Note: the PDK is modified. The flow below ran on IHP SG13G2 with a modified .lib file, in which the cells' delays, pin capacitances and power were randomly rescaled. The results are therefore not those of the original IHP SG13G2. The other PDK files (.lef, .gds, wire RC) are unchanged.

**src/rtl/gesture_cmd_receiver_pkg.sv**
```systemverilog
// Shared command encodings, RX FSM states and the byte acceptance rule.
package gesture_cmd_receiver_pkg;

  // Speed field codes, cmd[3:2]
  localparam logic [1:0] SPD_STOP   = 2'b00;
  localparam logic [1:0] SPD_NORMAL = 2'b01;
  localparam logic [1:0] SPD_FAST   = 2'b10;

  // Steer field codes, cmd[1:0]
  localparam logic [1:0] STR_STRAIGHT = 2'b00;
  localparam logic [1:0] STR_RIGHT    = 2'b01;
  localparam logic [1:0] STR_LEFT     = 2'b10;

  // Both fields use 2'b11 as the one unassigned (illegal) code
  localparam logic [1:0] FIELD_ILLEGAL = 2'b11;

  localparam logic [3:0] CMD_STOP = {SPD_STOP, STR_STRAIGHT};

  typedef enum logic [1:0] {
    RX_IDLE,
    RX_START,
    RX_DATA,
    RX_STOP
  } rx_state_t;

  // High nibble carries the bitwise complement of the command nibble
  function automatic logic byte_intact(input logic [7:0] b);
    return b[7:4] == ~b[3:0];
  endfunction

  function automatic logic byte_legal(input logic [7:0] b);
    return (b[3:2] != FIELD_ILLEGAL) && (b[1:0] != FIELD_ILLEGAL);
  endfunction

  // A byte is accepted only if it is intact and carries legal fields
  function automatic logic byte_ok(input logic [7:0] b);
    return byte_intact(b) && byte_legal(b);
  endfunction

endpackage

```
**src/rtl/gesture_cmd_receiver_if.sv**
```systemverilog
// Serial link in, command and status out. The receiver sits on the slave side.
interface gesture_cmd_receiver_if;
  logic       uart_rx;
  logic [3:0] cmd_nibble;
  logic       cmd_valid;
  logic       frame_err;
  logic       check_err;
  logic       link_lost;

  modport master (
    output uart_rx,
    input  cmd_nibble, cmd_valid, frame_err, check_err, link_lost
  );

  modport slave (
    input  uart_rx,
    output cmd_nibble, cmd_valid, frame_err, check_err, link_lost
  );
endinterface

```
**src/rtl/gesture_cmd_receiver_uart_rx_byte.sv**
```systemverilog
// 8N1 byte receiver: 2-FF synchroniser, mid-bit sampling timer, RX FSM and
// LSB-first shift register. byte_done/frame_err are registered pulses that
// appear the cycle after the stop-bit sample.
module uart_rx_byte
  import gesture_cmd_receiver_pkg::*;
#(
  parameter int unsigned CLKS_PER_BIT = 13020
) (
  input  logic       clk,
  input  logic       reset,
  input  logic       rx,
  output logic [7:0] byte_data,
  output logic       byte_done,
  output logic       frame_err
);

  localparam int unsigned   TW        = (CLKS_PER_BIT > 1) ? $clog2(CLKS_PER_BIT) : 1;
  localparam logic [TW-1:0] HALF_LOAD = TW'(CLKS_PER_BIT / 2 - 1);
  localparam logic [TW-1:0] FULL_LOAD = TW'(CLKS_PER_BIT - 1);

  logic            sync1_q, sync1_d;
  logic            rx_s_q, rx_s_d;
  logic            rx_prev_q, rx_prev_d;
  rx_state_t       state_q, state_d;
  logic [TW-1:0]   timer_q, timer_d;
  logic [2:0]      bit_cnt_q, bit_cnt_d;
  logic [7:0]      shift_q, shift_d;
  logic            byte_done_q, byte_done_d;
  logic            frame_err_q, frame_err_d;

  logic tick;
  logic fall;

  assign tick = (timer_q == '0);
  // rx_prev tracks rx_s continuously, so a line held low never looks like a new edge
  assign fall = rx_prev_q & ~rx_s_q;

  // Synchroniser and edge-history next values
  always_comb begin
    sync1_d   = rx;
    rx_s_d    = sync1_q;
    rx_prev_d = rx_s_q;
  end

  // State register plus all datapath flops; sync chain resets to the idle level
  always_ff @(posedge clk or posedge reset) begin
    if (reset) begin
      sync1_q     <= 1'b1;
      rx_s_q      <= 1'b1;
      rx_prev_q   <= 1'b1;
      state_q     <= RX_IDLE;
      timer_q     <= '0;
      bit_cnt_q   <= '0;
      shift_q     <= '0;
      byte_done_q <= 1'b0;
      frame_err_q <= 1'b0;
    end else begin
      sync1_q     <= sync1_d;
      rx_s_q      <= rx_s_d;
      rx_prev_q   <= rx_prev_d;
      state_q     <= state_d;
      timer_q     <= timer_d;
      bit_cnt_q   <= bit_cnt_d;
      shift_q     <= shift_d;
      byte_done_q <= byte_done_d;
      frame_err_q <= frame_err_d;
    end
  end

  // Next-state: start on a falling edge, reject a start bit that is high at mid-bit
  always_comb begin
    state_d = state_q;
    case (state_q)
      RX_IDLE:  if (fall) state_d = RX_START;
      RX_START: if (tick) state_d = rx_s_q ? RX_IDLE : RX_DATA;
      RX_DATA:  if (tick && (bit_cnt_q == 3'd7)) state_d = RX_STOP;
      RX_STOP:  if (tick) state_d = RX_IDLE;
      default:  state_d = RX_IDLE;
    endcase
  end

  // Outputs/datapath: bit timer reload, sampling into the shift register, stop check
  always_comb begin
    timer_d     = timer_q;
    bit_cnt_d   = bit_cnt_q;
    shift_d     = shift_q;
    byte_done_d = 1'b0;
    frame_err_d = 1'b0;
    case (state_q)
      RX_IDLE: begin
        if (fall) timer_d = HALF_LOAD;
      end
      RX_START: begin
        if (tick) begin
          timer_d   = FULL_LOAD;
          bit_cnt_d = '0;
        end else begin
          timer_d = timer_q - TW'(1);
        end
      end
      RX_DATA: begin
        if (tick) begin
          shift_d   = {rx_s_q, shift_q[7:1]};
          timer_d   = FULL_LOAD;
          bit_cnt_d = bit_cnt_q + 3'd1;
        end else begin
          timer_d = timer_q - TW'(1);
        end
      end
      RX_STOP: begin
        if (tick) begin
          byte_done_d = rx_s_q;
          frame_err_d = ~rx_s_q;
        end else begin
          timer_d = timer_q - TW'(1);
        end
      end
      default: ;
    endcase
  end

  assign byte_data = shift_q;
  assign byte_done = byte_done_q;
  assign frame_err = frame_err_q;

endmodule

```
**src/rtl/gesture_cmd_receiver.sv**
```systemverilog
// Gesture link front end: receives bytes, accepts intact/legal commands into
// the command register, and forces a stop when the link goes quiet.
module gesture_cmd_receiver
  import gesture_cmd_receiver_pkg::*;
#(
  parameter int unsigned CLK_HZ     = 125_000_000,
  parameter int unsigned BAUD       = 9600,
  parameter int unsigned TIMEOUT_MS = 250
) (
  input  logic                   clk,
  input  logic                   reset,
  gesture_cmd_receiver_if.slave  bus
);

  localparam int unsigned CLKS_PER_BIT = CLK_HZ / BAUD;
  localparam int unsigned TIMEOUT_CYC  = (CLK_HZ / 1000) * TIMEOUT_MS;
  localparam int unsigned WDW          = $clog2(TIMEOUT_CYC + 1);
  localparam logic [WDW-1:0] WD_MAX    = WDW'(TIMEOUT_CYC);

  logic [7:0] rx_byte;
  logic       rx_done;
  logic       rx_frame_err;

  uart_rx_byte #(.CLKS_PER_BIT(CLKS_PER_BIT)) u_rx (
    .clk       (clk),
    .reset     (reset),
    .rx        (bus.uart_rx),
    .byte_data (rx_byte),
    .byte_done (rx_done),
    .frame_err (rx_frame_err)
  );

  logic [3:0]     cmd_q, cmd_d;
  logic           cmd_valid_q, cmd_valid_d;
  logic           check_err_q, check_err_d;
  logic           link_lost_q, link_lost_d;
  logic [WDW-1:0] wd_q, wd_d;

  logic           ok;
  logic           accept;
  logic [WDW-1:0] wd_inc;

  assign ok     = byte_ok(rx_byte);
  assign accept = rx_done & ok;

  // Acceptance beats watchdog expiry when both land on the same cycle
  always_comb begin
    wd_inc      = (wd_q == WD_MAX) ? wd_q : wd_q + WDW'(1);
    cmd_d       = cmd_q;
    link_lost_d = link_lost_q;
    wd_d        = wd_inc;
    cmd_valid_d = accept;
    check_err_d = rx_done & ~ok;
    if (accept) begin
      cmd_d       = rx_byte[3:0];
      wd_d        = '0;
      link_lost_d = 1'b0;
    end else if (wd_inc == WD_MAX) begin
      cmd_d       = CMD_STOP;
      link_lost_d = 1'b1;
    end
  end

  // Command register, status pulses and watchdog; the link counts as lost out of reset
  always_ff @(posedge clk or posedge reset) begin
    if (reset) begin
      cmd_q       <= CMD_STOP;
      cmd_valid_q <= 1'b0;
      check_err_q <= 1'b0;
      link_lost_q <= 1'b1;
      wd_q        <= '0;
    end else begin
      cmd_q       <= cmd_d;
      cmd_valid_q <= cmd_valid_d;
      check_err_q <= check_err_d;
      link_lost_q <= link_lost_d;
      wd_q        <= wd_d;
    end
  end

  assign bus.cmd_nibble = cmd_q;
  assign bus.cmd_valid  = cmd_valid_q;
  assign bus.check_err  = check_err_q;
  assign bus.frame_err  = rx_frame_err;
  assign bus.link_lost  = link_lost_q;

endmodule
```
**src/flat_wrapper.sv**
```systemverilog
// flat-port wrapper written by rule: the top's interface ports become plain ports
module gesture_cmd_receiver_flat import gesture_cmd_receiver_pkg::*;
#(
  parameter int unsigned CLK_HZ     = 125_000_000,
  parameter int unsigned BAUD       = 9600,
  parameter int unsigned TIMEOUT_MS = 250
)
  (clk, reset, bus_uart_rx, bus_cmd_nibble, bus_cmd_valid, bus_frame_err, bus_check_err, bus_link_lost);
  gesture_cmd_receiver_if bus_i ();
  input  logic clk;
  input  logic reset;
  input wire logic [$bits(bus_i.uart_rx)-1:0] bus_uart_rx;
  output wire logic [$bits(bus_i.cmd_nibble)-1:0] bus_cmd_nibble;
  output wire logic [$bits(bus_i.cmd_valid)-1:0] bus_cmd_valid;
  output wire logic [$bits(bus_i.frame_err)-1:0] bus_frame_err;
  output wire logic [$bits(bus_i.check_err)-1:0] bus_check_err;
  output wire logic [$bits(bus_i.link_lost)-1:0] bus_link_lost;
  assign bus_i.uart_rx = bus_uart_rx;
  assign bus_cmd_nibble = bus_i.cmd_nibble;
  assign bus_cmd_valid = bus_i.cmd_valid;
  assign bus_frame_err = bus_i.frame_err;
  assign bus_check_err = bus_i.check_err;
  assign bus_link_lost = bus_i.link_lost;
  gesture_cmd_receiver #(.CLK_HZ(CLK_HZ), .BAUD(BAUD), .TIMEOUT_MS(TIMEOUT_MS)) u_core (.clk(clk), .reset(reset), .bus(bus_i));
endmodule
```
**config.mk**
```make
export PLATFORM = ihp-sg13g2
export DESIGN_NAME = gesture_cmd_receiver_flat
export DESIGN_NICKNAME = d
export VERILOG_FILES = /design/src/rtl/gesture_cmd_receiver_pkg.sv /design/src/rtl/gesture_cmd_receiver_if.sv /design/src/rtl/gesture_cmd_receiver_uart_rx_byte.sv /design/src/rtl/gesture_cmd_receiver.sv /design/src/flat_wrapper.sv
export SDC_FILE = /design/constraint.sdc
export NUM_CORES = 1
export LEC_CHECK = 0
export BUFFER_PORTS_ARGS = -buffer_cell sg13g2_buf_1
export CORE_ASPECT_RATIO = 0.8
export CORE_MARGIN = 20
export CORE_UTILIZATION = 50
export DETAILED_ROUTE_END_ITERATION = 8
export LIB_FILES = /design/modified/sg13g2_stdcell_typ_1p20V_25C.lib
export PLACE_DENSITY = 0.67
export SLEW_MARGIN = 25
export SYNTH_ARGS = -nofsm -noshare
export SYNTH_HDL_FRONTEND = slang
export SYNTH_SLANG_ARGS = --single-unit
```
**constraint.sdc**
```tcl
create_clock -name clk -period 3.6 [get_ports clk]
set_input_delay 0.18 -clock clk [delete_from_list [all_inputs] [get_ports clk]]
set_output_delay 0.18 -clock clk [all_outputs]
set_load 0.02 [all_outputs]
```
**ihp-sg13g2_excerpts/config.mk**
```make
# Some lines of ihp-sg13g2/config.mk
# A value set with ?= is a default, which the design's own settings replace.
export DONT_USE_CELLS += \
sg13g2_lgcp_1 \
sg13g2_sighold \
sg13g2_slgcp_1 \
sg13g2_dfrbp_2
export IO_PLACER_V ?= Metal2
export IO_PLACER_H ?= Metal3
export MIN_ROUTING_LAYER    ?= Metal2
export MAX_ROUTING_LAYER    ?= Metal5
```
**ihp-sg13g2_excerpts/tech.lef**
```lef
# Some lines of ihp-sg13g2/lef/sg13g2_tech.lef
LAYER Metal2
  TYPE ROUTING ;
  DIRECTION VERTICAL ;
  PITCH 0.48 ;
  WIDTH 0.20 ;
END Metal2
LAYER Metal3
  TYPE ROUTING ;
  DIRECTION HORIZONTAL ;
  PITCH 0.42 ;
  WIDTH 0.20 ;
END Metal3
LAYER Metal4
  TYPE ROUTING ;
  DIRECTION VERTICAL ;
  PITCH 0.48 ;
  WIDTH 0.20 ;
END Metal4
LAYER Metal5
  TYPE ROUTING ;
  DIRECTION HORIZONTAL ;
  PITCH 0.42 ;
  WIDTH 0.20 ;
END Metal5
# Some lines of ihp-sg13g2/lef/sg13g2_stdcell.lef
SITE CoreSite
  CLASS CORE ;
  SIZE 0.48 BY 3.78 ;
END CoreSite
```
**ihp-sg13g2_excerpts/setRC.tcl**
```tcl
# Some lines of ihp-sg13g2/setRC.tcl
# kohm/um and pF/um, for estimates until the routed wires are extracted.
set_layer_rc -layer Metal2 -resistance 2.53519E-03 -capacitance 1.69121E-04
set_layer_rc -layer Metal3 -resistance 1.54329E-03 -capacitance 1.82832E-04
set_layer_rc -layer Metal4 -resistance 6.31424E-04 -capacitance 1.66454E-04
set_layer_rc -layer Metal5 -resistance 6.84051E-04 -capacitance 8.57431E-05
set_wire_rc -signal -resistance 2.07259E-03 -capacitance 1.73072E-04
set_wire_rc -clock -resistance 2.48603E-03 -capacitance 1.44812E-04
```
**ihp-sg13g2_excerpts/modified/cells.lib**
```liberty
/* modified .lib: these are not the original PDK's values */
/* An excerpt, not the whole library; the values are the modified ones that the flow read. Cells:
   for some kinds of gate, the type with the most total area after synthesis of run 1. Some cells of
   the worst setup path after layout of run 1 are included. Some of that path's arcs have their
   delay table, with only the index points near the path's slews and loads. Of an arc's conditions,
   only those that set its delay on the path are kept. Further tables are examples, with their first
   few index points only. Everything else is left out. */
/* /design/modified/sg13g2_stdcell_typ_1p20V_25C.lib (modified) */
library (sg13g2_stdcell_typ_1p20V_25C) {
  delay_model : table_lookup;
  capacitive_load_unit (1,pf);
  leakage_power_unit : "1pW";
  time_unit : "1ns";
  voltage_unit : "1V";
  input_threshold_pct_fall : 50;
  input_threshold_pct_rise : 50;
  nom_voltage : 1.2;
  output_threshold_pct_fall : 50;
  output_threshold_pct_rise : 50;
  slew_lower_threshold_pct_fall : 20;
  slew_lower_threshold_pct_rise : 20;
  slew_upper_threshold_pct_fall : 80;
  slew_upper_threshold_pct_rise : 80;
  power_lut_template (POWER_7x7ds1) {
    variable_1 : input_transition_time;
    variable_2 : total_output_net_capacitance;
  }
  lu_table_template (TIMING_DELAY_7x7ds1) {
    variable_1 : input_net_transition;
    variable_2 : total_output_net_capacitance;
  }
  power_lut_template (passive_POWER_7x1ds1) {
    variable_1 : input_transition_time;
  }
  cell (sg13g2_a21oi_1) {
    area : 9.072;
    cell_leakage_power : 105.319;
    pin (Y) {
      direction : "output";
      function : "!((A1*A2)+B1)";
      timing () {
        related_pin : "A1";
        timing_sense : negative_unate;
        timing_type : combinational;
        cell_rise (TIMING_DELAY_7x7ds1) {
          index_1 ("0.0186, 0.0966, 0.174");
          index_2 ("0.001, 0.0234");
          values ( \
            "0.0830311, 0.316304", \
            "0.128587, 0.373757", \
            "0.153524, 0.42206" \
          );
        }
      }
    }
    pin (A1) {
      direction : "input";
      capacitance : 0.00271253;
      rise_capacitance : 0.00268733;
      fall_capacitance : 0.00273773;
    }
    pin (A2) {
      direction : "input";
      capacitance : 0.00274454;
      rise_capacitance : 0.00278624;
      fall_capacitance : 0.00270284;
    }
    pin (B1) {
      direction : "input";
      capacitance : 0.00259046;
      rise_capacitance : 0.00265392;
      fall_capacitance : 0.00252701;
    }
  }
  cell (sg13g2_and4_1) {
    area : 14.5152;
    cell_leakage_power : 116.97;
    pin (X) {
      direction : "output";
      function : "(A*B*C*D)";
      timing () {
        related_pin : "A";
        timing_sense : positive_unate;
        timing_type : combinational;
        cell_rise (TIMING_DELAY_7x7ds1) {
          index_1 ("0.0186, 0.0966");
          index_2 ("0.001, 0.0234, 0.039");
          values ( \
            "0.133126, 0.23008, 0.283395", \
            "0.168316, 0.266073, 0.319293" \
          );
        }
      }
    }
    pin (A) {
      direction : "input";
      capacitance : 0.00241717;
      rise_capacitance : 0.00240353;
      fall_capacitance : 0.0024308;
    }
    pin (B) {
      direction : "input";
      capacitance : 0.00254571;
      rise_capacitance : 0.00258087;
      fall_capacitance : 0.00251054;
    }
    pin (C) {
      direction : "input";
      capacitance : 0.00254101;
      rise_capacitance : 0.00258567;
      fall_capacitance : 0.00249636;
    }
    pin (D) {
      direction : "input";
      capacitance : 0.00254913;
      rise_capacitance : 0.00260342;
      fall_capacitance : 0.00249484;
    }
  }
  cell (sg13g2_buf_8) {
    area : 23.5872;
    cell_leakage_power : 367.126;
    pin (X) {
      direction : "output";
      function : "A";
      timing () {
        related_pin : "A";
        timing_sense : positive_unate;
        timing_type : combinational;
        cell_rise (TIMING_DELAY_7x7ds1) {
          index_1 ("0.0186, 0.0966, 0.174");
          index_2 ("0.001, 0.1872");
          values ( \
            "0.0854817, 0.196928", \
            "0.143328, 0.256573", \
            "0.180962, 0.297212" \
          );
        }
      }
    }
    pin (A) {
      direction : "input";
      capacitance : 0.00685262;
      rise_capacitance : 0.00696708;
      fall_capacitance : 0.00673818;
    }
  }
  cell (sg13g2_dfrbpq_1) {
    area : 48.9888;
    cell_leakage_power : 433.939;
    pin (Q) {
      direction : "output";
      function : "IQ";
      timing () {
        related_pin : "CLK";
        timing_sense : non_unate;
        timing_type : rising_edge;
        cell_rise (TIMING_DELAY_7x7ds1) {
          index_1 ("0.0186, 0.0966, 0.174");
          index_2 ("0.0234, 0.039, 0.0648");
          values ( \
            "0.316825, 0.378767, 0.481541", \
            "0.371374, 0.433482, 0.535744", \
            "0.407907, 0.47, 0.572246" \
          );
        }
      }
    }
    pin (CLK) {
      direction : "input";
      capacitance : 0.00274198;
      rise_capacitance : 0.00293966;
      fall_capacitance : 0.00251136;
      internal_power () {
        rise_power (passive_POWER_7x1ds1) {
          index_1 ("0.0186, 0.0966, 0.174");
          values ( \
            "0.0122619, 0.0118332, 0.0118625" \
          );
        }
      }
    }
    pin (D) {
      direction : "input";
      capacitance : 0.00140542;
      rise_capacitance : 0.00139543;
      fall_capacitance : 0.00141542;
    }
    pin (RESET_B) {
      direction : "input";
      capacitance : 0.00503579;
      rise_capacitance : 0.00504562;
      fall_capacitance : 0.0050276;
    }
    ff (IQ,IQN) {
      clear : "RESET_B'";
      clocked_on : "CLK";
      next_state : "D";
    }
  }
  cell (sg13g2_inv_1) {
    area : 5.4432;
    cell_leakage_power : 59.223;
    pin (Y) {
      direction : "output";
      function : "!(A)";
      timing () {
        related_pin : "A";
        timing_sense : negative_unate;
        timing_type : combinational;
        cell_rise (TIMING_DELAY_7x7ds1) {
          index_1 ("0.0186, 0.0966");
          index_2 ("0.001, 0.0234");
          values ( \
            "0.0230325, 0.0950845", \
            "0.0446134, 0.142664" \
          );
        }
      }
    }
    pin (A) {
      direction : "input";
      capacitance : 0.00200722;
      rise_capacitance : 0.00204344;
      fall_capacitance : 0.001971;
    }
  }
  cell (sg13g2_mux2_2) {
    area : 19.9584;
    cell_leakage_power : 275.27;
    pin (X) {
      direction : "output";
      function : "(!S*A0)+(S*A1)";
      timing () {
        related_pin : "A0";
        timing_sense : positive_unate;
        timing_type : combinational;
        cell_rise (TIMING_DELAY_7x7ds1) {
          index_1 ("0.0186, 0.0966, 0.174");
          index_2 ("0.001, 0.0468, 0.078");
          values ( \
            "0.0864109, 0.161052, 0.203495", \
            "0.122581, 0.197652, 0.240025", \
            "0.148859, 0.225505, 0.267865" \
          );
        }
      }
    }
    pin (A0) {
      direction : "input";
      capacitance : 0.00202362;
      rise_capacitance : 0.00205243;
      fall_capacitance : 0.0019948;
    }
    pin (A1) {
      direction : "input";
      capacitance : 0.00209895;
      rise_capacitance : 0.00212786;
      fall_capacitance : 0.00207003;
    }
    pin (S) {
      direction : "input";
      capacitance : 0.00368079;
      rise_capacitance : 0.00371468;
      fall_capacitance : 0.0036469;
    }
  }
  cell (sg13g2_nand2_1) {
    area : 7.2576;
    cell_leakage_power : 82.8705;
    pin (Y) {
      direction : "output";
      function : "!(A*B)";
    }
    pin (A) {
      direction : "input";
      capacitance : 0.00300137;
      rise_capacitance : 0.00304475;
      fall_capacitance : 0.00295799;
    }
    pin (B) {
      direction : "input";
      capacitance : 0.00309724;
      rise_capacitance : 0.00321987;
      fall_capacitance : 0.00297461;
    }
  }
  cell (sg13g2_nand4_1) {
    area : 10.8864;
    pin (Y) {
      direction : "output";
      function : "!(A*B*C*D)";
      timing () {
        related_pin : "C";
        timing_sense : negative_unate;
        timing_type : combinational;
        cell_fall (TIMING_DELAY_7x7ds1) {
          index_1 ("0.0966, 0.174, 0.3294");
          index_2 ("0.0234, 0.039, 0.0648");
          values ( \
            "0.490944, 0.701144, 1.04803", \
            "0.535521, 0.746907, 1.09391", \
            "0.615585, 0.833721, 1.18382" \
          );
        }
      }
    }
    pin (A) {
      direction : "input";
      capacitance : 0.00298587;
      rise_capacitance : 0.00301857;
      fall_capacitance : 0.00295316;
    }
    pin (B) {
      direction : "input";
      capacitance : 0.00313075;
      rise_capacitance : 0.00323126;
      fall_capacitance : 0.00303024;
    }
    pin (C) {
      direction : "input";
      capacitance : 0.00315023;
      rise_capacitance : 0.00326396;
      fall_capacitance : 0.00303651;
    }
    pin (D) {
      direction : "input";
      capacitance : 0.00311931;
      rise_capacitance : 0.00324612;
      fall_capacitance : 0.00299252;
    }
  }
  cell (sg13g2_nor2_1) {
    area : 7.2576;
    cell_leakage_power : 58.0465;
    pin (Y) {
      direction : "output";
      function : "!(A+B)";
      internal_power () {
        related_pin : "B";
        rise_power (POWER_7x7ds1) {
          index_1 ("0.0186, 0.0966");
          index_2 ("0.001, 0.0234, 0.039");
          values ( \
            "0.00349966, 0.00415423, 0.00415816", \
            "0.00336897, 0.00375739, 0.00381304" \
          );
        }
      }
    }
    pin (A) {
      direction : "input";
      capacitance : 0.00310149;
      rise_capacitance : 0.00307242;
      fall_capacitance : 0.00313056;
    }
    pin (B) {
      direction : "input";
      capacitance : 0.00297744;
      rise_capacitance : 0.00305263;
      fall_capacitance : 0.00290225;
    }
  }
  cell (sg13g2_nor3_2) {
    area : 16.3296;
    pin (Y) {
      direction : "output";
      function : "!(A+B+C)";
      timing () {
        related_pin : "A";
        timing_sense : negative_unate;
        timing_type : combinational;
        cell_rise (TIMING_DELAY_7x7ds1) {
          index_1 ("0.174, 0.3294, 0.6408, 1.263");
          index_2 ("0.001, 0.0468");
          values ( \
            "0.170151, 0.501592", \
            "0.199226, 0.562345", \
            "0.231144, 0.663667", \
            "0.261271, 0.817121" \
          );
        }
      }
    }
    pin (A) {
      direction : "input";
      capacitance : 0.00587488;
      rise_capacitance : 0.00580779;
      fall_capacitance : 0.00594198;
    }
    pin (B) {
      direction : "input";
      capacitance : 0.00586684;
      rise_capacitance : 0.00586515;
      fall_capacitance : 0.00586851;
    }
    pin (C) {
      direction : "input";
      capacitance : 0.00568329;
      rise_capacitance : 0.00585801;
      fall_capacitance : 0.00550855;
    }
  }
  cell (sg13g2_o21ai_1) {
    area : 9.072;
    cell_leakage_power : 126.64;
    pin (Y) {
      direction : "output";
      function : "!((A1+A2)*B1)";
      timing () {
        related_pin : "A1";
        timing_sense : negative_unate;
        timing_type : combinational;
        cell_rise (TIMING_DELAY_7x7ds1) {
          index_1 ("0.0186, 0.0966");
          index_2 ("0.001, 0.0234, 0.039");
          values ( \
            "0.082215, 0.275061, 0.40711", \
            "0.117278, 0.314919, 0.447317" \
          );
        }
      }
      internal_power () {
        related_pin : "B1";
        rise_power (POWER_7x7ds1) {
          index_1 ("0.0186, 0.0966");
          index_2 ("0.001, 0.0234");
          values ( \
            "0.00233029, 0.00303695", \
            "0.00211926, 0.00271218" \
          );
        }
      }
    }
    pin (A1) {
      direction : "input";
      capacitance : 0.00252866;
      rise_capacitance : 0.00259813;
      fall_capacitance : 0.00245919;
    }
    pin (A2) {
      direction : "input";
      capacitance : 0.00250545;
      rise_capacitance : 0.00264566;
      fall_capacitance : 0.00236525;
    }
    pin (B1) {
      direction : "input";
      capacitance : 0.00240722;
      rise_capacitance : 0.00247472;
      fall_capacitance : 0.00233973;
    }
  }
  cell (sg13g2_or3_2) {
    area : 14.5152;
    cell_leakage_power : 102.231;
    pin (X) {
      direction : "output";
      function : "(A+B+C)";
      timing () {
        related_pin : "A";
        timing_sense : positive_unate;
        timing_type : combinational;
        cell_rise (TIMING_DELAY_7x7ds1) {
          index_1 ("0.0186, 0.0966");
          index_2 ("0.001, 0.0468");
          values ( \
            "0.134788, 0.268108", \
            "0.214023, 0.348622" \
          );
        }
      }
    }
    pin (A) {
      direction : "input";
      capacitance : 0.00188755;
      rise_capacitance : 0.00189361;
      fall_capacitance : 0.00188149;
    }
    pin (B) {
      direction : "input";
      capacitance : 0.00184072;
      rise_capacitance : 0.00186612;
      fall_capacitance : 0.00181533;
    }
    pin (C) {
      direction : "input";
      capacitance : 0.0017496;
      rise_capacitance : 0.00182135;
      fall_capacitance : 0.00167785;
    }
  }
  cell (sg13g2_xnor2_1) {
    area : 14.5152;
    pin (Y) {
      direction : "output";
      function : "!(A^B)";
      timing () {
        related_pin : "B";
        timing_sense : positive_unate;
        timing_type : combinational;
        when : "A";
        cell_rise (TIMING_DELAY_7x7ds1) {
          index_1 ("0.0966, 0.174, 0.3294");
          index_2 ("0.001, 0.0234");
          values ( \
            "0.174576, 0.293472", \
            "0.211721, 0.332173", \
            "0.264189, 0.388986" \
          );
        }
      }
    }
    pin (A) {
      direction : "input";
      capacitance : 0.00584666;
      rise_capacitance : 0.00588118;
      fall_capacitance : 0.00581214;
    }
    pin (B) {
      direction : "input";
      capacitance : 0.00529184;
      rise_capacitance : 0.00531399;
      fall_capacitance : 0.00526969;
    }
  }
  cell (sg13g2_xor2_1) {
    area : 14.5152;
    cell_leakage_power : 110.89;
    pin (X) {
      direction : "output";
      function : "(A^B)";
    }
    pin (A) {
      direction : "input";
      capacitance : 0.00597508;
      rise_capacitance : 0.0060462;
      fall_capacitance : 0.00590396;
    }
    pin (B) {
      direction : "input";
      capacitance : 0.00534103;
      rise_capacitance : 0.00542544;
      fall_capacitance : 0.00525663;
    }
  }
}
```
(results with the modified .lib)
Yosys cells after proc, flatten, opt, wreduce, memory -nomap -nowiden
Index checks and enable logic that the tools add are counted.
{ "classes": {"addsub": 3, "eq_ne": 15, "n_mux": 23, "bitwise_logic": 6, "reduce_logical": 12} }
{ "op_table": {"columns": ["operator", "n"], "rows": [
  ["25-bit equality test (second input constant)", 2],
  ["25-bit 2-to-1 mux", 2],
  ["14-bit 2-to-1 mux", 3],
  ["14-bit one-hot mux with 3 select lines", 1],
  ["25-bit by 1-bit adder with 25-bit output (second input constant)", 1],
  ["2-bit inequality test (second input constant)", 8],
  ["14-bit zero test", 1],
  ["14-bit by 1-bit subtractor with 14-bit output (second input constant)", 1],
  ["2-bit 2-to-1 mux", 5],
  ["4-bit 2-to-1 mux", 2],
  ["2-bit one-hot mux with 4 select lines", 1],
  ["1-bit 2-to-1 mux", 6],
  ["3-bit 2-to-1 mux", 2],
  ["3-bit one-hot mux with 2 select lines", 1],
  ["2-bit equality test (second input constant)", 2],
  ["4-bit equality test", 1],
  ["4-bit NOT", 1],
  ["2-bit AND reduction", 2],
  ["4-bit AND reduction", 1],
  ["2-bit nonzero test", 2],
  ["3-bit by 1-bit adder with 3-bit output (second input constant)", 1],
  ["1-bit bitwise AND", 3],
  ["3-bit equality test (second input constant)", 1],
  ["1-bit logical AND", 3],
  ["other kinds (5)", 6]
]} }
{ "word_totals": {"register_bits": 64, "input_bits": 3, "output_inout_bits": 8, "word_cells": 73} }

Longest topological paths before layout
Gate-level depths: netlist of run 1.
{ "depth": {"depth_word": 5, "mapped_depth": 9, "depth_no_buf": 6} }

Modules after synthesis
From an unflattened synthesis of run 1, not the netlist that was laid out.
{ "unflattened": {"cells_unflattened": 316, "area_unflattened_um2": 5677.1} }
{ "by_module_without_submodules": {"columns": ["module", "instances", "cells_each", "area_per_inst_um2", "seq_area_each_um2"], "rows": [
  ["gesture_cmd_receiver", 1, 160, 2846.7, 1567.6],
  ["uart_rx_byte", 1, 156, 2830.4, 1567.6]
]} }

Least setup slack after synthesis of run 1
No wires, ideal clock.
{ "synth_path": {"kind": "flip-flop to flip-flop", "from": "register u_core.u_rx.timer_q[0]", "to": "register u_core.u_rx.shift_q[7] (netlist: u_core.u_rx.byte_data[7])", "setup_ns": 0.201, "arrival_time_ns": 2.171, "required_time_ns": 3.399, "setup_slack_ns": 1.227, "path_stages_with_launch": 9, "n_path_buf": 2, "path_cell_list": "dfrbpq_1 buf_8 or3_1 buf_4 nor4_2 nand2_2 nor3_2 nor2_1 a21oi_1"} }
{ "synth_between": {"elab_chain_len": 2} }
{ "synth_lines": {"columns": ["item", "line", "rtl"], "rows": [
  ["start, declared", "gesture_cmd_receiver_uart_rx_byte.sv:25", "logic [TW-1:0] timer_q, timer_d;"],
  ["start signal, assigned", "gesture_cmd_receiver_uart_rx_byte.sv:62", "timer_q <= timer_d;"],
  ["14-bit zero test", "gesture_cmd_receiver_uart_rx_byte.sv:34", "assign tick = (timer_q == '0);"],
  ["2-bit AND reduction (no line)", null, null],
  ["end signal, assigned", "gesture_cmd_receiver_uart_rx_byte.sv:64", "shift_q <= shift_d;"],
  ["end, declared", "gesture_cmd_receiver_uart_rx_byte.sv:27", "logic [7:0] shift_q, shift_d;"]
]} }
No other way between the ends.
A chain may end at the register's enable or synchronous reset.

Worst setup path in the final report of run 1
{ "layout_path": {"from": "register u_core.wd_q[2]", "to": "register u_core.wd_q[24]"} }
{ "layout_between": {"elab_chain_len": 3} }
{ "layout_lines": {"columns": ["item", "line", "rtl"], "rows": [
  ["start, declared", "gesture_cmd_receiver.sv:37", "logic [WDW-1:0] wd_q, wd_d;"],
  ["start signal, assigned", "gesture_cmd_receiver.sv:77", "wd_q <= wd_d;"],
  ["25-bit by 1-bit adder with 25-bit output / 25-bit equality test (equally long branches)", "gesture_cmd_receiver.sv:48", "wd_inc = (wd_q == WD_MAX) ? wd_q : wd_q + WDW'(1);"],
  ["25-bit 2-to-1 mux (*)", "gesture_cmd_receiver.sv:48", null],
  ["25-bit 2-to-1 mux (*)", "gesture_cmd_receiver.sv:54", "if (accept) begin"],
  ["named net u_core.wd_d[24]", "gesture_cmd_receiver.sv:37", null]
]} }
Mark *: on every way through the listed nets, which the timed path passes. The rest lies on a longest branch.

Cells and area after synthesis of run 1, for the excerpt's cell types
{ "synth_cell_usage": {"columns": ["cell_type", "n", "total_area_um2"], "rows": [
  ["dfrbpq_1", 64, 3135.3],
  ["nor2_1", 46, 333.8],
  ["o21ai_1", 29, 263.1],
  ["xor2_1", 13, 188.7],
  ["xnor2_1", 12, 174.2],
  ["nand2_1", 20, 145.2],
  ["mux2_2", 7, 139.7],
  ["a21oi_1", 15, 136.1],
  ["nand4_1", 9, 98.0],
  ["inv_1", 17, 92.5],
  ["and4_1", 5, 72.6],
  ["buf_8", 2, 47.2],
  ["nor3_2", 2, 32.7],
  ["or3_2", 2, 29.0],
  ["other types (21)", 86, 885.2],
  ["all cells", 329, 5773.2]
]} }

Cell delays on the worst setup path of the routed design of run 1
Extracted parasitics: loads include the wires, and delays are computed at the effective capacitance, not at the whole load.
{ "layout_launch": {"kind": "flip-flop to flip-flop", "launch_clk_at_ns": 0.4949} }
{ "layout_path_arcs": {"columns": ["cell_type", "pins", "edge_in_out", "wire_delay_in_ns", "input_transition_ns", "load_pF", "arc_delay_ns", "t_out_ns"], "rows": [
  ["dfrbpq_1", "CLK to Q", "rise to rise", 0.0000, 0.0506, 0.0235, 0.3396, 0.8345],
  ["nand4_1", "C to Y", "rise to fall", 0.0002, 0.1451, 0.0248, 0.5381, 1.3728],
  ["nor3_2", "A to Y", "fall to rise", 0.0004, 0.5133, 0.0389, 0.5520, 1.9252],
  ["nand4_1", "B to Y", "rise to fall", 0.0007, 0.4819, 0.0134, 0.5114, 2.4373],
  ["nor3_1", "C to Y", "fall to rise", 0.0001, 0.4008, 0.0064, 0.2987, 2.7361],
  ["xnor2_1", "B to Y", "rise to rise", 0.0001, 0.2680, 0.0036, 0.2577, 2.9939],
  ["nor2_1", "B to Y", "rise to fall", 0.0000, 0.1740, 0.0022, 0.0928, 3.0867]
]} }
{ "layout_path_end": {"arrival_time_ns": 3.0867, "required_time_ns": 3.9057, "setup_slack_ns": 0.8190} }

(results with the modified .lib)
==> summary.md, run 1 <==
| Metric | Value |
|---|---|
| Final WL | 8.22 mm |
| CP most frequent cell | nand4_1 |
| Worst-case clock buffer depth | 2 |
| DR vias/cell | 6.20 |
| H-tree depth | 4 |
| Setup ws final | 0.819 ns |
| Post-synth top area share | 54.3% |
| Area Overhead vs Synth | 9.30% |
| VDD IR max | 0.00540 V |
| WL Metal3 | 3.90 mm |
| Slowest CP cell | nor3_2 |
| Synth top area cells | dfrbpq_1 54%, nor2_1 5.8%, o21ai_1 4.6%, xor2_1 3.3%, xnor2_1 3.0% |
| Chip width | 160 um |
| CTS tree | built |
| Syn Inst Count | 329 |
| P_int | 1.61 mW |
| Unrepaired setup endpoints after global routing | no |
| Crit share post-route | 77.3% |
| Max Freq | 360 MHz |
| Synth Register Bits | 64 |
| Syn Area/Cell | 17.5 sq um |
| Net switching power | 263 uW |
| Vias in the first global route | 2409 |
| Hold path startpoint | u_core.u_rx.rx_s_d |
| Die area | 21800 sq um |
| Sequential area share after synthesis | 54.3% |
| Seq pwr share | 61.8% |
| Synth area leader | dfrbpq_1 |
| Iteration-0 DRC Markers | 131 |
| Final setup TNS | 0 ns |
| Largest net degree at the start of global routing | 17 |
| Drt first pass iters | 4 |
| Hpwl dp | 6.13 mm |
| Top-count cell post-synth | dfrbpq_1 |
| Layout Skew | 0.00668 ns |
| Clock period minus worst slack | 2.78 ns |
| Crit path DAT | 3.09 ns |
| Most used DFF post-synth | dfrbpq_1 |
| Initial antenna violation count | 0 |
| Final setup fails | 0 |
| Synth cell count leaders | 64 x dfrbpq_1, 46 x nor2_1, 29 x o21ai_1 |
| Die Y | 136 um |
| Status | complete, but fails checks |
| Number of cell rows | 24 |
| Critical path, cell by cell | nand4_1, nor3_2, nand4_1, nor3_1, xnor2_1, nor2_1 |
| Worst skew pair latency | 0.50 ns |
| Gr ovfl total | 0 |
| Max-fanout violation count | 1 |
| Violated checks | fanout limit |
| Nets | 374 |
| Reg2reg start | u_core.wd_q[2] |
| Routability-driven placement congestion ratio | 0.485 |
| DRT antenna net count | 0 |
| First-pass GRT wire length | 13.9 mm |
| Clock transition at path regs | 0.05 ns |
| Tap Count | 0 |
| Postcts setup bufs | 0 |
| Wire length on Metal2 | 4.23 mm |
| Switching Share | 14.1% |
| Cell Area, Synth | 5770 sq um |
| Hold/Removal Path Class | reg -> reg |
| Setup Crit Path Kind | reg -> reg |
| Syn nets | 332 |
| Worst slew pin tran | 0.660 ns |
| Root Driver | buf_4 |
| Distinct cells, synth | 35 |
| CP Max Fanout | 8 |
| Initial cell density of the core | 53.2% |
| Avg WL per Cell | 22.3 um |
| Share of cells above drive strength 1 | 8.94% |
| Pwr dens | 297 nW/um^2 |
| Core Region | 10800 sq um |
| Total of max-cap violations | 0 |
| Ant diodes | 0 |
| Clk sinks | 64 |
| Pre-CTS setup slack | 0.848 ns |
| Max-Slew Margin vs Limit | 73.7% |
| # port buffers | 10 |
| LEAKAGE | 281 nW |
| Routed vias | 2286 |
| Total GRT Usage | 5.68% |
| Metal4 WL post-DR | 93 um |
| Clock Power Share | 31.7% |
| Critical Path Start | u_core.wd_q[2] |
| WP buf/inv | 0 |
| Final Hold Viols | 0 |
| Largest stage delay, worst path | 0.55 ns |
| CTS buffer count | 17 |
| Final Slew Violations | 0 |
| Worst path required time | 3.91 ns |
| Gate power share | 6.4% |
| DRC Markers | 0 |
| Core Util, Final | 58.2% |
| I/O pins | 11 |
| Synthesis Warnings | 1 |
| Startpoint types | register |
| Worst Setup End Kind | register |
| Delay-heaviest family, CP | simple AND/OR/NAND/NOR gates |
## flip-flops by register name (all words and copies together), names as in the netlist, 2 cells and up
name / count
u_core.u_rx.bit_cnt_q: 3
u_core.u_rx.state_q: 2
u_core.wd_q: 25
u_core.bus.cmd_nibble: 4
u_core.u_rx.timer_q: 14
u_core.u_rx.byte_data: 8
## kinds of logic after synthesis
logic type      after synthesis  synth area share [%]
compound gates               56                  9.42
xor+xnor                     25                  6.29
buf+inv                      27                  3.58
flops                        64                  54.3
mux                           9                  3.05
simple gates                148                  23.4
## repair_timing
item | CTS | global route
hold endpoints to repair | 1 | 2
setup endpoints to repair | 0 | 0
resized for setup | 0 | 0
hold buffers | 1 | 1
## power groups by stage
stage | combinational (mW) | sequential, mW | clock, mW
after floorplan | 0.122 | 1.16 | 0
after global placement | 0.118 | 1.17 | 0
after detailed placement | 0.117 | 1.17 | 0
after CTS | 0.118 | 1.16 | 0.606
after global routing | 0.134 | 1.16 | 0.635
final | 0.121 | 1.16 | 0.594
## metal layers
| layer | GRT usage, % | share of wire [%] | vias to the layer above |
|---|---|---|---|
| Metal5 | 0 | 0 | - |
| Metal4 | 0.130 | 1.1 | 0 |
| Metal3 | 9.92 | 47 | 14 |
| Metal2 | 13.1 | 51 | 1012 |
| Metal1 | - | - | 1260 |
## layout make-up
class | instances | area, sq um
Clock buffer | 17 | 392
Fill cell | 570 | 4530
Inverter | 17 | 92.5
Multi-Input combinational cell | 238 | 2430
Sequential cell | 64 | 3140
Timing Repair Buffer | 33 | 259
## path summary, 6_finish.rpt
check / to / slack [ns] / cells after the start
worst max register to register: u_core.wd_q[24] / 0.82 / 6
worst min-delay path: u_core.u_rx.rx_prev_d / 0.29 / 0
worst min register to register: u_core.u_rx.rx_prev_d / 0.29 / 0
worst max-delay path: u_core.wd_q[24] / 0.82 / 6
min in group asynchronous: u_core.bus.check_err / 0.63 / 3
max in group asynchronous: u_core.wd_q[23] / 1.77 / 6
## layout by cell type (no fill, tap or decap), types with 2 or more instances in the layout
cell type      netlist  layout
nor3_2               2       2
mux2_1               2       2
or2_1                2       2
and2_1               5       5
a21oi_1             15      15
and3_1               5       5
xnor2_1             12      12
dfrbpq_1            64      64
a22oi_1              6       6
xor2_1              13      13
a21o_1               4       4
nand4_1              9       9
mux2_2               7       7
a221oi_1             2       2
nor4_1               4       4
nor2_1              46      46
and4_1               5       5
dlygate4sd3_1        0       2
nor2b_1             15      15
nand2b_1             3       3
nor3_1              13      13
nand3_1             11      11
inv_1               17      17
buf_8                2      16
nand2_1             20      20
o21ai_1             29      29
buf_1                6      30
or3_2                2       2
## metrics by stage
stage	std cells	instance area [sq um]	hold slack (ns)	power, mW
detailed placement	350	5890	0.273	1.29
finish	369	6310	0.290	1.87
floorplan	329	5770	0.248	1.28
CTS	368	6290	0.00477	1.88
global placement	350	5890	0.271	1.29
global route	369	6310	0.302	1.93
Note: power is estimated with default switching activity, not from simulation.
==> run 2: changes to the inputs <==
==> constraint.sdc (replaced) <==
create_clock -name clk -period 2.7 [get_ports clk]
set_input_delay 0.135 -clock clk [delete_from_list [all_inputs] [get_ports clk]]
set_output_delay 0.135 -clock clk [all_outputs]
set_load 0.02 [all_outputs]
(results with the modified .lib)
==> run 2 against run 1 <==
The flow still finishes with violations (fanout limit). Cell area grew 0.72%. Clock-buffer cell count unchanged. Fmax increased by 13%. Critical path depth unchanged. Sequential cell count is the same. Highest routed layer unchanged.
==> summary.md, run 2 (synthesis results as in run 1) <==
| Metric | Value |
|---|---|
| Gr ovfl total | 0 (unchanged) |
| Reg2reg start | u_core.wd_q[0] |
| Status | complete, but fails checks |
| Commonest cells after routing, fill and taps aside | 64 x dfrbpq_1, 46 x nor2_1, 36 x buf_1, 29 x o21ai_1, 20 x nand2_1 |
| CTS tree | built |
| Largest net degree at the start of global routing | 17 (unchanged) |
| Core Util, Final | 58.6% (+0.42 points) |
| Die Y | 136 um (unchanged) |
| Routability-driven placement congestion ratio | 0.487 (+0.52%) |
| Iteration-0 DRC Markers | 209 (+60%) |
| Pwr dens | 393 nW/um^2 (+33%) |
| Core Region | 10800 sq um (unchanged) |
| Vias in the first global route | 2464 (+2.3%) |
| Share of cells above drive strength 1 | 9.31% (+0.37 points) |
| Avg WL per Cell | 22.1 um (-1.1%) |
| Top reg by flops | u_core.wd_q |
| DRT antenna net count | 0 (unchanged) |
| Worst Setup End Kind | register |
| Max-Slew Margin vs Limit | 81.5% (+7.8 points) |
| PostCTS Resize Cnt | 0 (unchanged) |
| CP Max Fanout | 6 (-2) |
| Tap Count | 0 (unchanged) |
| Area Overhead vs Synth | 10.1% |
| Commonest non-fill, non-tap cell in the layout | dfrbpq_1 |
| Total GRT Usage | 5.52% (-0.16 points) |
| # port buffers | 10 (unchanged) |
| Die area | 21800 sq um (unchanged) |
| Routed vias | 2349 (+2.8%) |
| Max-fanout violation count | 1 (unchanged) |
| Final Hold Viols | 0 (unchanged) |
| CTS Hold Bufs | 1 (unchanged) |
| Final WL | 8.29 mm (+0.83%) |
| Clock transition at path regs | 0.05 ns (about the same) |
| Max FFs per register | 25 (unchanged) |
| Number of cell rows | 24 (unchanged) |
| H-tree depth | 4 (unchanged) |
| Startpoint types | register |
| Hpwl dp | 6.14 mm (+0.13%) |
| DR vias/cell | 6.25 (+0.84%) |
| VDD IR max | 0.00413 V (-23%) |
| Setup Crit Path Kind | reg -> reg |
| Worst reg2reg path depth | 6 (unchanged) |
| Initial antenna violation count | 0 (unchanged) |
| Worst skew pair latency | 0.49 ns (about the same) |
| Final setup fails | 0 (unchanged) |
| Final Slew Violations | 0 (unchanged) |
| Postcts setup bufs | 0 (unchanged) |
| Worst-case clock buffer depth | 2 (unchanged) |
| Clk sinks | 64 (unchanged) |
| Max Freq | 405 MHz (+13%) |
| Crit path DAT | 2.78 ns (-0.31 ns) |
| Root Driver | buf_4 |
| Initial cell density of the core | 53.2% (unchanged) |
| Clock period minus worst slack | 2.47 ns (-0.314 ns) |
| Nets | 381 (+1.9%) |
| Ant diodes | 0 (unchanged) |
| I/O pins | 11 (unchanged) |
| Worst slew pin tran | 0.464 ns (-0.196 ns) |
| Worst path required time | 3.01 ns (-0.90 ns) |
| CTS buffer count | 17 (unchanged) |
| Reg2Reg Capture Point | u_core.bus.cmd_nibble[0] |
| Hold/Removal Path Class | in -> async |
| R2r setup slk | 0.23 ns (-0.59 ns) |
| Violated checks | fanout limit |
| LEAKAGE | 279 nW (-0.41%) |
| Crit share post-route | 91.4% (+14 points) |
| Unrepaired setup endpoints after global routing | no |
| Multi-input gate area | 2430 sq um (unchanged) |
| Storage element area | 3140 sq um (unchanged) |
| Drt first pass iters | 4 (unchanged) |
| First-pass GRT wire length | 13.8 mm (-1.3%) |
| Final setup TNS | 0 ns (unchanged) |
| Total of max-cap violations | 0 (unchanged) |
| Layout Skew | 0.00773 ns (+0.00105 ns) |
| Chip width | 160 um (unchanged) |
| DRC Markers | 0 (unchanged) |
| # fillers | 569 (-0.18%) |
run 2: cell types whose count changed in the layout (fill, tap and decap cells not counted), sizes merged:
cell | before | now
buf | 48 | 56
dlygate4sd3 | 2 | 1
run 2: routing by layer:
metal   track usage, %  up-vias  routed length [um]
Metal1               -     1280                   -
Metal2            12.4     1046                4100
Metal3            9.96       23                4150
Metal4          0.0217        0                  44
Metal5               0        -                   0
run 2: area by class of cell:
type                            instances  share of cell area, %
Clock buffer                           17                   6.17
Multi-Input combinational cell        238                   38.3
Sequential cell                        64                   49.3
Inverter                               17                   1.46
Timing Repair Buffer                   40                   4.80
run 2: worst max path at each step:
stage / startpoint / to / slack (ns)
2_1_floorplan: u_core.u_rx.timer_q[0] / u_core.u_rx.byte_data[7] / 0.33
3_3_place_gp: u_core.wd_q[0] / u_core.bus.cmd_nibble[0] / 0.35
3_5_place_dp: u_core.wd_q[0] / u_core.bus.cmd_nibble[1] / 0.25
4_1_cts: u_core.wd_q[0] / u_core.bus.cmd_nibble[0] / 0.23
5_1_grt: u_core.wd_q[0] / u_core.bus.cmd_nibble[0] / 0.02
6_report: u_core.wd_q[0] / u_core.bus.cmd_nibble[0] / 0.23
run 2: metrics by stage:
stage / setup slack (ns) / hold slack [ns] / cell area (sq um) / std cells / power (mW)
2_1_floorplan: 0.327 / 0.203 / 5770 / 329 / 1.71
3_5_place_dp: 0.249 / 0.269 / 5950 / 358 / 1.72
3_3_place_gp: 0.354 / 0.269 / 5950 / 358 / 1.72
6_report: 0.233 / 0.0701 / 6360 / 376 / 2.50
5_1_grt: 0.0220 / 0.0711 / 6360 / 376 / 2.58
4_1_cts: 0.226 / 0.0622 / 6360 / 376 / 2.51
run 2: power by group:
group / internal [mW] / switching [mW] / total, mW
clock network: 0.559 / 0.236 / 0.795
registers: 1.50 / 0.0393 / 1.54
logic: 0.0894 / 0.0788 / 0.168
run 2: worst max-delay path, stage by stage, from the launching register on:
cell,delay (ns)
dfrbpq_1,0.35
nand4_1,0.42
nor3_2,0.38
nand3_1,0.34
a221oi_1,0.35
and4_1,0.34
nor2_1,0.11
==> run 3: changes to the inputs <==
--- a/config.mk
+++ b/config.mk
@@ -5,6 +5,7 @@
 export SDC_FILE = /design/constraint.sdc
 export NUM_CORES = 1
 export LEC_CHECK = 0
+export ABC_AREA = 1
 export BUFFER_PORTS_ARGS = -buffer_cell sg13g2_buf_1
 export CORE_ASPECT_RATIO = 0.8
 export CORE_MARGIN = 20
(results with the modified .lib)
==> run 3 against run 2 <==
The run ends with fanout limit, setup timing unresolved. First-iteration DRC count decreased by 36%. Register-to-register slack got worse by 0.31 ns. Combinational power increased by 110%. Setup slack got worse by 0.31 ns.
==> summary.md, run 3 <==
| Metric | Value |
|---|---|
| CP Max Fanout | 4 (-2) |
| Most used DFF post-synth | dfrbpq_1 |
| Hpwl dp | 6.13 mm (about the same) |
| Ant diodes | 0 (unchanged) |
| Root Driver | buf_4 |
| CTS buffer count | 17 (unchanged) |
| H-tree depth | 4 (unchanged) |
| Status | complete, but fails checks |
| DR vias/cell | 5.62 (-10%) |
| Sequential area share after synthesis | 56.3% (+1.9 points) |
| Synthesis Warnings | 1 (unchanged) |
| Top-count cell post-synth | dfrbpq_1 |
| Worst slew pin tran | 0.344 ns (-0.120 ns) |
| Net switching power | 437 uW (+23%) |
| Violated checks | fanout limit, setup timing |
| Distinct cells, synth | 28 (-20%) |
| Switching Share | 16.2% (+2.1 points) |
| Final Hold Viols | 0 (unchanged) |
| Largest stage delay, worst path | 0.28 ns (-0.14 ns) |
| Die Y | 134 um (-1.2%) |
| P_int | 2.26 mW (+5.2%) |
| Final setup fails | 18 (+18) |
| Clock transition at path regs | 0.05 ns (about the same) |
| Top reg by flops | u_core.wd_q |
| Pwr dens | 394 nW/um^2 (about the same) |
| Final Slew Violations | 0 (unchanged) |
| WP buf/inv | 2 (+2) |
| Crit path DAT | 3.10 ns (+0.32 ns) |
| Worst skew pair latency | 0.50 ns (about the same) |
| Worst reg2reg path depth | 13 (+7) |
| DRT antenna net count | 0 (unchanged) |
| Total GRT Usage | 6.09% (+0.57 points) |
| Chip width | 158 um (-1.3%) |
| Layout Skew | 0.0110 ns (+0.00332 ns) |
| Clk sinks | 64 (unchanged) |
| Total of max-cap violations | 0 (unchanged) |
| # port buffers | 10 (unchanged) |
| Area Overhead vs Synth | 22.8% |
| Syn Inst Count | 346 (+5.2%) |
| Routed vias | 2550 (+8.6%) |
| Critical path, cell by cell | and3_2, nand4_1, nor3_2, nand3_1, buf_2, nor3_2, nand3_1, o21ai_1, and3_1, nand2_2, o21ai_1, buf_2, o21ai_1 |
| Commonest non-fill, non-tap cell in the layout | buf_1 |
| Drt first pass iters | 4 (unchanged) |
| Tap Count | 0 (unchanged) |
| Instance count on the critical path | 13 (+7) |
| DRC Markers | 0 (unchanged) |
| CTS tree | built |
| Final WL | 8.79 mm (+6.0%) |
| I/O pins | 11 (unchanged) |
| Final setup TNS | -0.760 ns (-0.760 ns) |
| Number of cell rows | 24 (unchanged) |
| Setup Crit Path Kind | reg -> reg |
| R2r setup slk | -0.08 ns (-0.31 ns) |
| Worst Setup End Kind | register |
| Max-Slew Margin vs Limit | 86.3% (+4.8 points) |
| Syn Area/Cell | 16.1 sq um (-8.2%) |
| Share of cells above drive strength 1 | 17.0% (+7.7 points) |
| Crit share post-route | 103% (+12 points) |
| Initial antenna violation count | 0 (unchanged) |
| Largest net degree at the start of global routing | 17 (unchanged) |
| Clock Power Share | 29.5% (-2.3 points) |
| Max Freq | 360 MHz (-11%) |
| Max-fanout violation count | 1 (unchanged) |
| Worst-case clock buffer depth | 2 (unchanged) |
| Die area | 21200 sq um (-2.5%) |
| Vias in the first global route | 2611 (+6.0%) |
| Iteration-0 DRC Markers | 134 (-36%) |
| Slowest CP cell | dfrbpq_2 |
| Worst path required time | 3.02 ns (about the same) |
| Synth cell count leaders | 64 x dfrbpq_1, 63 x inv_1, 36 x nor2_1 |
| VDD IR max | 0.00527 V (+27%) |
| Avg WL per Cell | 19.4 um (-12%) |
| Commonest cells after routing, fill and taps aside | 83 x buf_1, 63 x inv_1, 62 x dfrbpq_1, 33 x o21ai_1, 31 x nor2_1 |
| Seq pwr share | 57.4% (-4.1 points) |
| Clock period minus worst slack | 2.78 ns (+0.312 ns) |
| Delay-heaviest family, CP | simple AND/OR/NAND/NOR gates |
| Reg2reg start | u_core.wd_q[1] |
| Syn nets | 349 (+5.1%) |
| CP Capture Point | u_core.bus.link_lost |
| Core Region | 10700 sq um (-1.6%) |
| CP most frequent cell | o21ai_1 |
| Startpoint types | register |
| First-pass GRT wire length | 14.6 mm (+6.0%) |
| Max FFs per register | 25 (unchanged) |
| Synth Register Bits | 64 (unchanged) |
| Hold/Removal Path Class | in -> async |
| Initial cell density of the core | 52.2% (-1.0 points) |
| Unrepaired setup endpoints after global routing | yes |
| Synth area leader | dfrbpq_1 |
| Nets | 459 (+20%) |
| Gate power share | 13.1% (+6.4 points) |
| Gr ovfl total | 0 (unchanged) |
| Cell Area, Synth | 5570 sq um (-3.5%) |
| Setup ws final | -0.0790 ns (-0.312 ns) |
| Critical Path Start | u_core.wd_q[1] |
| Hold slack final | 0.0407 ns (-0.0294 ns) |
| LEAKAGE | 250 nW (-11%) |
| Synth top area cells | dfrbpq_1 56%, inv_1 6.2%, o21ai_1 5.4%, nor2_1 4.7%, nand2_1 3.9% |
| Post-synth top area share | 56.3% (+1.9 points) |
| Routability-driven placement congestion ratio | 0.476 (-2.3%) |
| Reg2Reg Capture Point | u_core.bus.link_lost |
-- run 3: changes by cell type after synthesis, sizes merged, moves of 5 or more --
cell / before / now
inv: 17 / 66
nand2: 21 / 38
xor2: 13 / 3
mux2: 9 / 0
nor2b: 15 / 6
nor2: 46 / 40
a21oi: 15 / 20
and4: 6 / 1
buf: 10 / 5
-- run 3: per-layer routing --
metal | up-vias | track usage (%) | wire, um
Metal1 | 1385 | - | -
Metal2 | 1136 | 14.8 | 4750
Metal3 | 29 | 10.0 | 3940
Metal4 | 0 | 0 | 101
Metal5 | - | 0 | 0
-- run 3: cell type report --
| class | count | area, sq um |
|---|---|---|
| multi-input combinational | 211 | 2130 |
| inverter | 66 | 368 |
| timing repair buffer | 96 | 815 |
| clock buffer | 17 | 392 |
| fill | 523 | 3820 |
| sequential | 64 | 3140 |
-- run 3: how the worst min path moves through the flow --
stage | from | end | slack (ns) | cells after the start
after global routing | reset | u_core.u_rx.frame_err | 0.02 | 2
after detailed placement | u_core.u_rx.rx_s_d | u_core.u_rx.rx_prev_d | 0.27 | 0
after global placement | u_core.u_rx.rx_s_d | u_core.u_rx.rx_prev_d | 0.27 | 0
after floorplan | bus_uart_rx | u_core.u_rx.rx_s_d | 0.20 | 1
final | reset | u_core.u_rx.frame_err | 0.04 | 2
after CTS | reset | u_core.u_rx.state_q[0] | 0.03 | 2
-- run 3: worst reg2reg max path, stage delays in order, from the launching register on --
cell and delay, ns:
dfrbpq_2 0.28, and3_2 0.18, nand4_1 0.24, nor3_2 0.22
nand3_1 0.16, buf_2 0.20, nor3_2 0.19, nand3_1 0.27
o21ai_1 0.22, and3_1 0.19, nand2_2 0.08, o21ai_1 0.14
buf_2 0.19, o21ai_1 0.07
-- run 3: power groups by stage --
stage	Sequential [mW]	Clock (mW)	Combinational, mW
final	1.55	0.794	0.354
after global routing	1.55	0.852	0.391
after CTS	1.54	0.810	0.320
after detailed placement	1.57	0	0.268
after global placement	1.56	0	0.265
after floorplan	1.56	0	0.217
-- run 3: timing repair --
| item | CTS | global route |
|---|---|---|
| setup buffers | 28 | 23 |
| pin swaps | 8 | 22 |
| hold endpoints to repair | 1 | 0 |
| gates resized for setup | 17 | 27 |
| endpoints found under the setup margin | 15 | 38 |
| hold buffers | 1 | 0 |
-- run 3: metrics by stage --
step | instance area (sq um) | total power, mW | instances | util, % | setup WS [ns]
global route | 6840 | 2.79 | 454 | 64.1 | -0.367
global placement | 5930 | 1.83 | 396 | 55.6 | -0.0401
CTS | 6630 | 2.67 | 442 | 62.1 | -0.0173
detailed placement | 5930 | 1.83 | 396 | 55.6 | -0.0929
finish | 6840 | 2.69 | 454 | 64.1 | -0.0790
floorplan | 5600 | 1.78 | 346 | - | -0.231
-- run 3: kinds of logic (layout without fill, tap and decap cells) --
group	after synthesis	count (layout)	synth area share (%)
AND/OR/NAND/NOR	130	130	20.7
buffers and inverters	71	179	7.62
XOR/XNOR	16	16	4.17
flip-flops	64	64	56.3
AO/OA/AOI/OAI	65	65	11.3
